File: src/rtl/seq_alu.sv
// ---------------------------------------------------------------------------
// seq_alu
//   Registered four-function ALU with valid/ready handshakes on both sides.
//   Compare and the two add operations finish at the accept edge. Multiply
//   uses an iterative shift-add engine that takes WIDTH further edges.
//
// Ports
//   clk       rising-edge clock
//   rst_n     asynchronous active-low reset
//   in_valid  operands and select are valid
//   in_ready  block can accept an operation (IDLE only)
//   select    00 compare, 01 multiply, 10 X+(Y>>1), 11 X+Y+1
//   X, Y      WIDTH-bit operands
//   out_valid result and flags are valid (DONE only)
//   out_ready consumer accepts the result
//   F         WIDTH-bit result
//   cout      carry / inequality / high-product flag
//   overflow  two's-complement overflow of the add operations
//   zero      result-zero flag
//   negative  F[WIDTH-1] for the add operations
// ---------------------------------------------------------------------------
module seq_alu #(
   parameter int WIDTH = 5,
   parameter int CNT_W = 4
) (
   input  logic             clk,
   input  logic             rst_n,
   input  logic             in_valid,
   output logic             in_ready,
   input  logic [1:0]       select,
   input  logic [WIDTH-1:0] X,
   input  logic [WIDTH-1:0] Y,
   output logic             out_valid,
   input  logic             out_ready,
   output logic [WIDTH-1:0] F,
   output logic             cout,
   output logic             overflow,
   output logic             zero,
   output logic             negative
);

   typedef enum logic [1:0] {
      IDLE = 2'd0,
      MUL  = 2'd1,
      DONE = 2'd2
   } state_t;

   // Result word: flags plus F, registered as one unit.
   typedef struct packed {
      logic             c;
      logic             o;
      logic             z;
      logic             n;
      logic [WIDTH-1:0] f;
   } res_t;

   state_t               state_q;
   state_t               state_d;
   res_t                 res_q;
   logic [2*WIDTH-1:0]   mcand_q;
   logic [WIDTH-1:0]     mplier_q;
   logic [2*WIDTH-1:0]   acc_q;
   logic [2*WIDTH-1:0]   acc_next;
   logic [CNT_W-1:0]     cnt_q;
   logic                 accept;
   logic                 out_fire;
   logic                 mul_last;

   // a + b + cin with carry-out and signed overflow. The carry into the MSB
   // is recovered as sum[MSB] ^ a[MSB] ^ b[MSB].
   function automatic res_t add_res(input logic [WIDTH-1:0] a,
                                    input logic [WIDTH-1:0] b,
                                    input logic             cin);
      logic [WIDTH:0] sum;
      res_t           r;
      sum  = {1'b0, a} + {1'b0, b} + {{WIDTH{1'b0}}, cin};
      r.f  = sum[WIDTH-1:0];
      r.c  = sum[WIDTH];
      r.o  = sum[WIDTH-1] ^ a[WIDTH-1] ^ b[WIDTH-1] ^ sum[WIDTH];
      r.z  = (sum[WIDTH-1:0] == '0);
      r.n  = sum[WIDTH-1];
      return r;
   endfunction

   function automatic res_t cmp_res(input logic [WIDTH-1:0] a,
                                    input logic [WIDTH-1:0] b);
      res_t r;
      r.f = '0;
      r.c = (a != b);
      r.o = 1'b0;
      r.z = 1'b1;
      r.n = 1'b0;
      return r;
   endfunction

   // Full product: low half is F, any high bit raises cout.
   function automatic res_t mul_res(input logic [2*WIDTH-1:0] p);
      res_t r;
      r.f = p[WIDTH-1:0];
      r.c = |p[2*WIDTH-1:WIDTH];
      r.o = 1'b0;
      r.z = (p[WIDTH-1:0] == '0);
      r.n = 1'b0;
      return r;
   endfunction

   // Single-edge operations; multiply never reaches this path.
   function automatic res_t direct_res(input logic [1:0]       sel,
                                       input logic [WIDTH-1:0] a,
                                       input logic [WIDTH-1:0] b);
      res_t r;
      case (sel)
         2'b00:   r = cmp_res(a, b);
         2'b10:   r = add_res(a, {1'b0, b[WIDTH-1:1]}, 1'b0);
         2'b11:   r = add_res(a, b, 1'b1);
         default: r = '0;
      endcase
      return r;
   endfunction

   assign accept   = in_valid & in_ready;
   assign out_fire = out_valid & out_ready;
   assign mul_last = (state_q == MUL) && (cnt_q == CNT_W'(WIDTH - 1));
   assign acc_next = acc_q + (mplier_q[0] ? mcand_q : '0);

   // ---- state register ----
   always_ff @(posedge clk or negedge rst_n) begin
      if (!rst_n) begin
         state_q <= IDLE;
      end else begin
         state_q <= state_d;
      end
   end

   // ---- next-state logic ----
   always_comb begin
      state_d = state_q;
      case (state_q)
         IDLE: begin
            if (accept) begin
               state_d = (select == 2'b01) ? MUL : DONE;
            end
         end
         MUL: begin
            if (mul_last) begin
               state_d = DONE;
            end
         end
         DONE: begin
            if (out_fire) begin
               state_d = IDLE;
            end
         end
         default: state_d = IDLE;
      endcase
   end

   // ---- handshake outputs ----
   always_comb begin
      in_ready  = 1'b0;
      out_valid = 1'b0;
      case (state_q)
         IDLE:    in_ready  = 1'b1;
         DONE:    out_valid = 1'b1;
         default: ;
      endcase
   end

   // ---- operand capture, shift-add iteration and result register ----
   always_ff @(posedge clk or negedge rst_n) begin
      if (!rst_n) begin
         res_q    <= '0;
         mcand_q  <= '0;
         mplier_q <= '0;
         acc_q    <= '0;
         cnt_q    <= '0;
      end else if (accept) begin
         if (select == 2'b01) begin
            mcand_q  <= {{WIDTH{1'b0}}, X};
            mplier_q <= Y;
            acc_q    <= '0;
            cnt_q    <= '0;
         end else begin
            res_q <= direct_res(select, X, Y);
         end
      end else if (state_q == MUL) begin
         acc_q    <= acc_next;
         mcand_q  <= mcand_q << 1;
         mplier_q <= mplier_q >> 1;
         cnt_q    <= cnt_q + CNT_W'(1);
         if (mul_last) begin
            res_q <= mul_res(acc_next);
         end
      end
   end

   assign F        = res_q.f;
   assign cout     = res_q.c;
   assign overflow = res_q.o;
   assign zero     = res_q.z;
   assign negative = res_q.n;

endmodule
File: config.mk
export PLATFORM = ihp-sg13g2
export DESIGN_NAME = seq_alu
export DESIGN_NICKNAME = d
export VERILOG_FILES = /design/src/rtl/seq_alu.sv
export SDC_FILE = /design/constraint.sdc
export NUM_CORES = 1
export LEC_CHECK = 0
export BUFFER_PORTS_ARGS = -buffer_cell sg13g2_buf_2
export CORE_ASPECT_RATIO = 0.5
export CORE_MARGIN = 22
export CORE_UTILIZATION = 55
export CTS_CLUSTER_DIAMETER = 60
export DETAILED_ROUTE_END_ITERATION = 12
export HOLD_SLACK_MARGIN = 0.06
export PLACE_DENSITY = 0.9
export SKIP_LAST_GASP = 1
export SLEW_MARGIN = 20
export SYNTH_ARGS = -nofsm -noshare
export SYNTH_HDL_FRONTEND = slang
export SYNTH_SLANG_ARGS = --single-unit
export TNS_END_PERCENT = 100
File: constraint.sdc
create_clock -name clk -period 1.5 [get_ports clk]
set_input_delay 0.15 -clock clk [delete_from_list [all_inputs] [get_ports clk]]
set_output_delay 0.15 -clock clk [all_outputs]
set_load 0.02 [all_outputs]
# [After elaboration in Yosys (flattened, before gate mapping)]
# Index checks and enable logic that the tools add are counted.
# Widths: inputs -> output; s select.
[classes] add_sub_neg=5 eq_ne=12 mux=25 n_reduce_logical=12 bitwise_logic=7
[op_table] operator="$mux 10" count=7
[op_table] operator="$mux 9" count=4
[op_table] operator="$pmux 9 s3" count=1
[op_table] operator="$logic_not 5->1" count=3
[op_table] operator="$mux 5" count=3
[op_table] operator="$mux 4" count=3
[op_table] operator="$add 10x10->10" count=1
[op_table] operator="$mux 2" count=4
[op_table] operator="$ne 2x2->1 const B" count=4
[op_table] operator="$add 5x4->6" count=1
[op_table] operator="$add 5x5->6" count=1
[op_table] operator="$add 6x1->6 const B" count=1
[op_table] operator="$eq 2x2->1 const B" count=3
[op_table] operator="$pmux 2 s3" count=1
[op_table] operator="$reduce_and 3->1" count=2
[op_table] operator="$ne 5x5->1" count=1
[op_table] operator="$reduce_or 5->1" count=1
[op_table] operator="$xor 1x1->1" count=5
[op_table] operator="$add 4x1->4 const B" count=1
[op_table] operator="$eq 2x1->1 const B" count=2
[op_table] operator="$eq 4x3->1 const B" count=1
[op_table] operator="$logic_not 2->1" count=2
[op_table] operator="$reduce_bool 2->1" count=2
[op_table] operator="$and 1x1->1" count=2
[op_table] operator="4 further kinds" count=5
[totals] input_bits=16 regBits=40 out_inout_bits=11

# [Depth between registers and ports, before layout]
# Gate-level depths: netlist (run 1).
[depth] depth_word=8 mapped_depth=10

# [Worst setup path before layout (run 1)]
# Ideal clock, no wire load.
[synth_path] kind="flip-flop to flip-flop" from="reg acc_q[0]" to="reg res_q, in the netlist cout" setup_ps=119 arrival_ps=1462 slack_ps=-81 period_less_slack_ps=1581 path_stages_with_launch=10 path_cell_list="dfrbpq_1 a21o_1 a221oi_1 o21ai_1 and3_1 or2_2 a21o_1 nor4_1 a221oi_1 a21o_1"
[synth_via] elab_chain_cells=5
[synth_rtl] element="start, declared" line_no="62" rtl="logic [2*WIDTH-1:0] acc_q;"
[synth_rtl] element="start signal, assigned" line_no="187" rtl="acc_q <= acc_next;"
[synth_rtl] element="$add 10x10->10" line_no="124" rtl="assign acc_next = acc_q + (mplier_q[0] ? mcand_q : '0);"
[synth_rtl] element="$reduce_or 5->1" line_no="100" rtl="r.c = |p[2*WIDTH-1:WIDTH];"
[synth_rtl] element="$mux 9" line_no="191" rtl="if (mul_last) begin"
[synth_rtl] element="$mux 9" line_no="186" rtl="end else if (state_q == MUL) begin"
[synth_rtl] element="$mux 9" line_no="177" rtl="end else if (accept) begin"
[synth_rtl] element="end signal, assigned" line_no="184" rtl="res_q <= direct_res(select, X, Y);"
[synth_rtl] element="end signal, assigned" line_no="192" rtl="res_q <= mul_res(acc_next);"
[synth_rtl] element="end, declared" line_no="59" rtl="res_t res_q;"
# No other way between the ends. The select of a mux whose other input is x is not followed.
# A chain may end at the register's enable or synchronous reset.

# [Worst setup path after layout (run 1)]
[layout_path] from="reg mcand_q[0]" to="reg acc_q[8]"
[layout_via] elab_chain_cells=4
[layout_rtl] element="start, declared" line_no="60" rtl="logic [2*WIDTH-1:0] mcand_q;"
[layout_rtl] element="start signal, assigned" line_no="179" rtl="mcand_q <= {{WIDTH{1'b0}}, X};"
[layout_rtl] element="start signal, assigned" line_no="188" rtl="mcand_q <= mcand_q << 1;"
[layout_rtl] element="$mux 10" line_no="124"
[layout_rtl] element="$add 10x10->10" line_no="124"
[layout_rtl] element="$mux 10" line_no="186"
[layout_rtl] element="$mux 10" line_no="177"
# No other way between the ends. The select of a mux whose other input is x is not followed.

==> flow_metrics.py, run 1 <==
metrics = {
    "power_and_ir_drop": {
        "static-leakage-power_nw": 247,
        "power_density_nw_per_um2": 799,
        "max-vdd-ir-drop_mv": 10.4,
    },
    "yosys": {
        "synth_area_per_cell_um2": 13.7,
        "seq_area_frac_synth_pct": 37.7,
        "synth_most_common_cell": "o21ai_1",
        "netlist.area_leader.share_pct": 37.7,
        "netlist_top_cells_count": "o21ai_1, nand2_1, dfrbpq_1",
        "synth_top_cell_by_area": "dfrbpq_1",
        "synthesis.area_um2": 5190,
        "postSynth.topFlopCell": "dfrbpq_1",
        "synth.lib_cells_used.distinct": 27,
        "synth.net_count": 395,
        "synth.ff_latch_count": 40,
        "synthCells": 379,
        "synth.area.top_cells": "dfrbpq_1, o21ai_1, nand2_1",
        "synthesis.yosys.warnings": 1,
    },
    "layout": {
        "fraction_of_final_layout_cells_with_drive_strength_greater_than_1_pct": 11.5,
        "n_antenna_cell": 0,
        "flow.area_growth_from_synthesis_pct": 14.1,
        "design_area_um2": 5930,
        "nNetsFinal": 471,
        "layoutNonFillerInstCount": 460,
    },
    "clock_tree": {
        "clock_latency_ns": 0.22,
        "cts_max_path_buffers": 2,
        "hold_buffers": 0,
        "clock-root-buffer": "buf_4",
        "cts.sink_count": 40,
        "cts_inserted_buffers": 9,
        "tritoncts": "done",
        "worst_setup_hold_path_clk_slew_ns": 0.04,
        "cts_max_level": 3,
    },
    "critical_path": {
        "cp.required_ns": 1.60,
        "startpoint": "mcand_q[0]",
        "rrSetupSlack_ns": -0.09,
        "startpoint_of_the_worst_register_to_register_path": "mcand_q[0]",
        "critPathCapture": "acc_q[8]",
        "worst-path-max-fanout": 5,
        "cp_data_arrival_time_ns": 1.69,
        "critical_path.startpoint_type": "register",
        "r2r_end": "acc_q[8]",
        "timing.critical_path.to_type": "register",
        "critical_path_class": "register to register",
        "depth_of_the_worst_register_to_register_path": 11,
    },
    "floorplan": {
        "die_x_um": 181,
        "die_area_um2": 20500,
        "num_rows": 18,
        "io-pin-count": 27,
        "chipHeight_um": 113,
        "core_area_um2": 9340,
        "initial_utilization_pct": 55.6,
        "nWellTaps": 0,
    },
    "global_route": {
        "globalRouteTotalUtil_pct": 6.79,
        "antenna_violations_before_repair": 0,
        "pin_count_of_the_biggest_net_entering_global_routing": 9,
        "grt_first_pass_wirelength_um": 16500,
        "first_global_vias": 2748,
        "global_route.overflow_total": 0,
    },
    "place": {
        "dp_hpwl_um": 7930,
        "postPlaceCellArea_um2": 5660,
        "finalWeightedCongestion": 0.487,
        "port-buffer-count": 26,
        "dp.cells": 435,
    },
    "sta": {
        "rsz0062_at_grt": "true",
        "timing.slew.headroom_pct": 88.2,
        "max_freq_ghz": 0.630,
        "min_period_ns": 1.59,
        "finalCritPeriodShare_pct": 106,
        "max_fanout_violation_count": 0,
        "final.hold.worst_slack_ns": 0.165,
        "fin_ws_ns": -0.0860,
        "final-setup-viol-count": 7,
        "report.final.slew_viol_count": 0,
        "max_slew.worst_pin.slew_ns": 0.295,
        "fin_worst_skew_ns": 0.00754,
        "finalHoldViolations": 0,
    },
    "run_status": {
        "run_status": "complete, but fails checks",
        "violations": "setup timing",
    },
    "routing": {
        "antenna_violating_nets_post_route": 0,
        "remaining_drc_errors": 0,
        "drt-vias-per-instance": 6.40,
        "routed_wirelength_um": 10200,
        "dr.first_iter.drc_count": 182,
        "vias": 2944,
        "wire_length_per_cell_after_detailed_routing_um": 22.2,
        "drt_pre_antenna_iters": 5,
    },
    "hold_path": {
        "min-delay-path-class": "input pin to async pin",
    },
    "flow_run": {
        "max_cap_viol_count": 0,
    },
}
registers in the layout (all words and copies together) (netlist names), 2 cells and up:
name,cells
acc_q,10
mcand_q,10
F,5
mplier_q,5
cnt_q,4
state_q,2
repair_timing:
action / in CTS / in global routing
hold endpoints to repair: 0 / 0
setup buffers: 5 / 4
pin swaps: 5 / 10
setup endpoints to repair: 4 / 7
gates resized for setup: 1 / 6
routing by layer:
metal   routed length [um]  vias up  track usage [%]  share of wire [%]
Metal2                5180     1319             17.2                 51
Metal3                4410      119             10.8                 43
Metal1                   -     1496                -                  -
Metal4                 538       10           0.0920                5.3
Metal5                  70        -                0               0.69
cells in the final DEF (no fill, tap or decap), types with 2 or more instances in the layout:
cell	instances
a21o_1	12
a21oi_1	29
a21oi_2	2
a221oi_1	8
a22oi_1	11
and2_1	16
and3_1	5
buf_1	57
buf_2	33
buf_4	9
dfrbpq_1	37
dfrbpq_2	3
inv_1	21
mux2_1	5
nand2_1	43
nand2b_1	5
nand3_1	16
nand3b_1	2
nand4_1	3
nor2_1	32
nor2b_1	5
nor3_1	8
nor4_1	4
o21ai_1	50
or2_1	4
xnor2_1	21
xor2_1	13
per-stage QoR:
stage | util, % | TNS (ns) | setup WS, ns | total power [W]
global placement | 60.5 | 0 | 0.0407 | 0.00404
detailed placement | 60.5 | -0.0400 | -0.0245 | 0.00411
global route | 63.5 | -1.34 | -0.213 | 0.00501
floorplan | - | 0 | 0.000266 | 0.00352
finish | 63.5 | -0.361 | -0.0860 | 0.00473
CTS | 62.9 | -0.155 | -0.0586 | 0.00466
power breakdown:
group / internal [W] / switching, W
combinational: 0.000794 / 0.00113
clock: 0.000272 / 0.000244
sequential: 0.00206 / 0.000243
total: 0.00312 / 0.00161
worst min path at each step:
stage	slack, ns	to
after floorplan	0.25	F[0]
after global placement	0.27	mplier_q[1]
after detailed placement	0.28	mplier_q[1]
after CTS	0.15	cnt_q[1]
after global routing	0.15	acc_q[8]
final	0.16	acc_q[8]
cell type report:
class                   count  area [um^2]
fillers                   467         3410
multi-input cells         299         3000
flip-flops and latches     40         1970
repair buffers             83          662
clock buffers              16          181
inverters                  22          122
kinds of logic (layout without fill, tap and decap cells):
kind of cell / Yosys count / count (layout) / synth area share [%]
compound gates: 112 / 112 / 21.6
xor+xnor: 34 / 34 / 9.50
buf+inv: 40 / 121 / 5.17
flops: 40 / 40 / 37.7
mux: 6 / 6 / 2.10
simple gates: 147 / 147 / 23.9
worst max-delay path, cell delays in order (launching register included):
cell      delay [ns]
dfrbpq_2        0.20
a21o_1          0.14
a221oi_1        0.16
buf_2           0.14
buf_2           0.09
nor3_2          0.04
o21ai_1         0.12
a21oi_2         0.10
a21o_1          0.15
xnor2_1         0.12
o21ai_1         0.10
nor2b_1         0.11
Note: power is estimated with default switching activity, not from simulation.
==> run 2: changes to the inputs <==
==> constraint.sdc (replaced) <==
create_clock -name clk -period 1.5 [get_ports clk]
set_input_delay 0.3 -clock clk [delete_from_list [all_inputs] [get_ports clk]]
set_output_delay 0.3 -clock clk [all_outputs]
set_load 0.02 [all_outputs]
==> run 2 against run 1 <==
Effect of this change:
- the flow still finishes with violations (setup timing)
- setup slack improved by 0.036 ns
- die area unchanged
- first-iteration DRC count increased by 39%
- global-route usage increased by 0.42 points
- register-to-register slack improved by 0.04 ns
- routed wire length increased by 4.5%
- combinational power decreased by 2%
- via count increased by 3.4%
- critical path depth unchanged
- final area increased by 1.2%
- non-clock buffer count increased by 13
- cell count increased by 2.4%
==> flow_metrics.py, run 2 (synthesis results as in run 1) <==
metrics = {
    "layout": {
        "mostFrequentLayoutCells": "buf_1, o21ai_1, nand2_1",
        "nNetsFinal": 484,
        "layout.cells.most_common": "buf_1",
        "fraction_of_final_layout_cells_with_drive_strength_greater_than_1_pct": 10.8,
        "final_util_pct": 64.2,
        "largest_registers": "acc_q (10), mcand_q (10)",
        "n_antenna_cell": 0,
        "flow.area_growth_from_synthesis_pct": 15.5,
    },
    "sta": {
        "finalCritPeriodShare_pct": 103,
        "max_fanout_violation_count": 0,
        "rsz0062_at_grt": "true",
        "fin_worst_skew_ns": 0.0113,
        "report.final.slew_viol_count": 0,
        "fin_ws_ns": -0.0501,
        "timing.slew.headroom_pct": 87.5,
        "max_slew.worst_pin.slew_ns": 0.314,
        "final-setup-viol-count": 3,
        "min_period_ns": 1.55,
        "max_freq_ghz": 0.645,
        "finalHoldViolations": 0,
        "setup_tns_ns": -0.0913,
    },
    "clock_tree": {
        "cts.sink_count": 40,
        "clock-root-buffer": "buf_4",
        "cts_inserted_buffers": 9,
        "cts_max_level": 3,
        "cts_max_path_buffers": 2,
        "tritoncts": "done",
        "clock_latency_ns": 0.23,
        "worst_setup_hold_path_clk_slew_ns": 0.05,
    },
    "flow_run": {
        "max_cap_viol_count": 0,
    },
    "place": {
        "finalWeightedCongestion": 0.480,
        "port-buffer-count": 26,
        "place_ws_ns": -0.0237,
        "dp_hpwl_um": 8130,
    },
    "floorplan": {
        "core_area_um2": 9340,
        "io-pin-count": 27,
        "die_x_um": 181,
        "chipHeight_um": 113,
        "die_area_um2": 20500,
        "nWellTaps": 0,
        "num_rows": 18,
        "initial_utilization_pct": 55.6,
    },
    "critical_path": {
        "crit_chain": "a21o_1 -> a221oi_1 -> buf_2 -> buf_1 -> nor2_1 -> a221oi_1 -> a22oi_1 -> xor2_1 -> and3_1 -> a21oi_1 -> a21o_1",
        "critPathMaxStageDelay_ns": 0.20,
        "critical_path.startpoint_type": "register",
        "cp_data_arrival_time_ns": 1.67,
        "cp.required_ns": 1.62,
        "timing.critical_path.to_type": "register",
        "critical_path_class": "register to register",
        "slowest_stage": "dfrbpq_2",
        "worst-path-max-fanout": 6,
    },
    "power_and_ir_drop": {
        "max-vdd-ir-drop_mv": 7.89,
        "power_density_nw_per_um2": 785,
        "static-leakage-power_nw": 241,
    },
    "routing": {
        "antenna_violating_nets_post_route": 0,
        "drt_pre_antenna_iters": 5,
        "remaining_drc_errors": 0,
        "wire_length_per_cell_after_detailed_routing_um": 22.6,
        "dr.first_iter.drc_count": 253,
        "drt-vias-per-instance": 6.46,
        "routed_wirelength_um": 10700,
        "vias": 3044,
    },
    "run_status": {
        "violations": "setup timing",
        "run_status": "complete, but fails checks",
    },
    "global_route": {
        "pin_count_of_the_biggest_net_entering_global_routing": 9,
        "global_route.overflow_total": 0,
        "globalRouteTotalUtil_pct": 7.21,
        "grt_first_pass_wirelength_um": 17400,
        "grt.busiest_layer": "Metal2",
        "grt_util_metal2_pct": 19.1,
        "groute.layer.metal3.usage_pct": 10.8,
        "antenna_violations_before_repair": 0,
        "use_metal4_pct": 0.184,
        "first_global_vias": 2882,
    },
    "hold_path": {
        "min-delay-path-class": "register to register",
    },
}
==> run 2: changes by cell type in the layout (fill, tap and decap cells not counted), sizes merged <==
cell / before / now
buf: 99 / 110
==> run 2: worst paths after layout <==
kind | start | end | slack [ns] | depth (start not counted)
max reg2reg | acc_q[0] | cout | -0.05 | 11
min reg2reg | mplier_q[2] | mplier_q[2] | 0.29 | 2
max in group asynchronous | rst_n | acc_q[4] | 0.82 | 3
min | mplier_q[2] | mplier_q[2] | 0.29 | 2
max | acc_q[0] | cout | -0.05 | 11
min in group asynchronous | rst_n | acc_q[9] | 0.44 | 2
==> run 2: per-layer routing <==
| metal | share of wire [%] | routed length (um) |
|---|---|---|
| Metal5 | 0.094 | 10 |
| Metal4 | 6.6 | 699 |
| Metal3 | 42 | 4530 |
| Metal2 | 51 | 5420 |
==> run 2: metrics by stage <==
step / hold WS (ns) / power, W / cell area (um^2) / cells
6_report: 0.289 / 0.00471 / 6000 / 471
2_1_floorplan: 0.262 / 0.00352 / 5210 / 379
5_1_grt: 0.308 / 0.00500 / 6000 / 471
4_1_cts: 0.291 / 0.00465 / 5980 / 469
3_5_place_dp: 0.278 / 0.00408 / 5720 / 444
3_3_place_gp: 0.271 / 0.00401 / 5720 / 444
==> run 2: where the power goes <==
| group | switching, W | internal, W |
|---|---|---|
| logic | 0.00109 | 0.000783 |
| clock network | 0.000246 | 0.000257 |
| registers | 0.000267 | 0.00206 |
==> run 2: worst max-delay path: cells and delay by family (launching register included) <==
kind	cells	cell delay (ns)
flip-flops	1	0.20
XOR/XNOR	1	0.14
AO/OA/AOI/OAI	6	0.70
AND/OR/NAND/NOR	2	0.19
buffers and inverters	2	0.22
==> run 2: cell type report <==
| type | instances | area, um^2 |
|---|---|---|
| timing repair buffer | 96 | 749 |
| clock buffer | 14 | 167 |
| inverter | 22 | 122 |
| fill | 478 | 3340 |
| multi-input combinational | 299 | 2990 |
| sequential | 40 | 1970 |
==> run 2: timing repair <==
item                                    in CTS  in global routing
pin swaps                                    8                  9
setup buffers                               11                  2
endpoints found under the setup margin       3                  7
resized for setup                            1                  4
hold buffers                                 0                  0
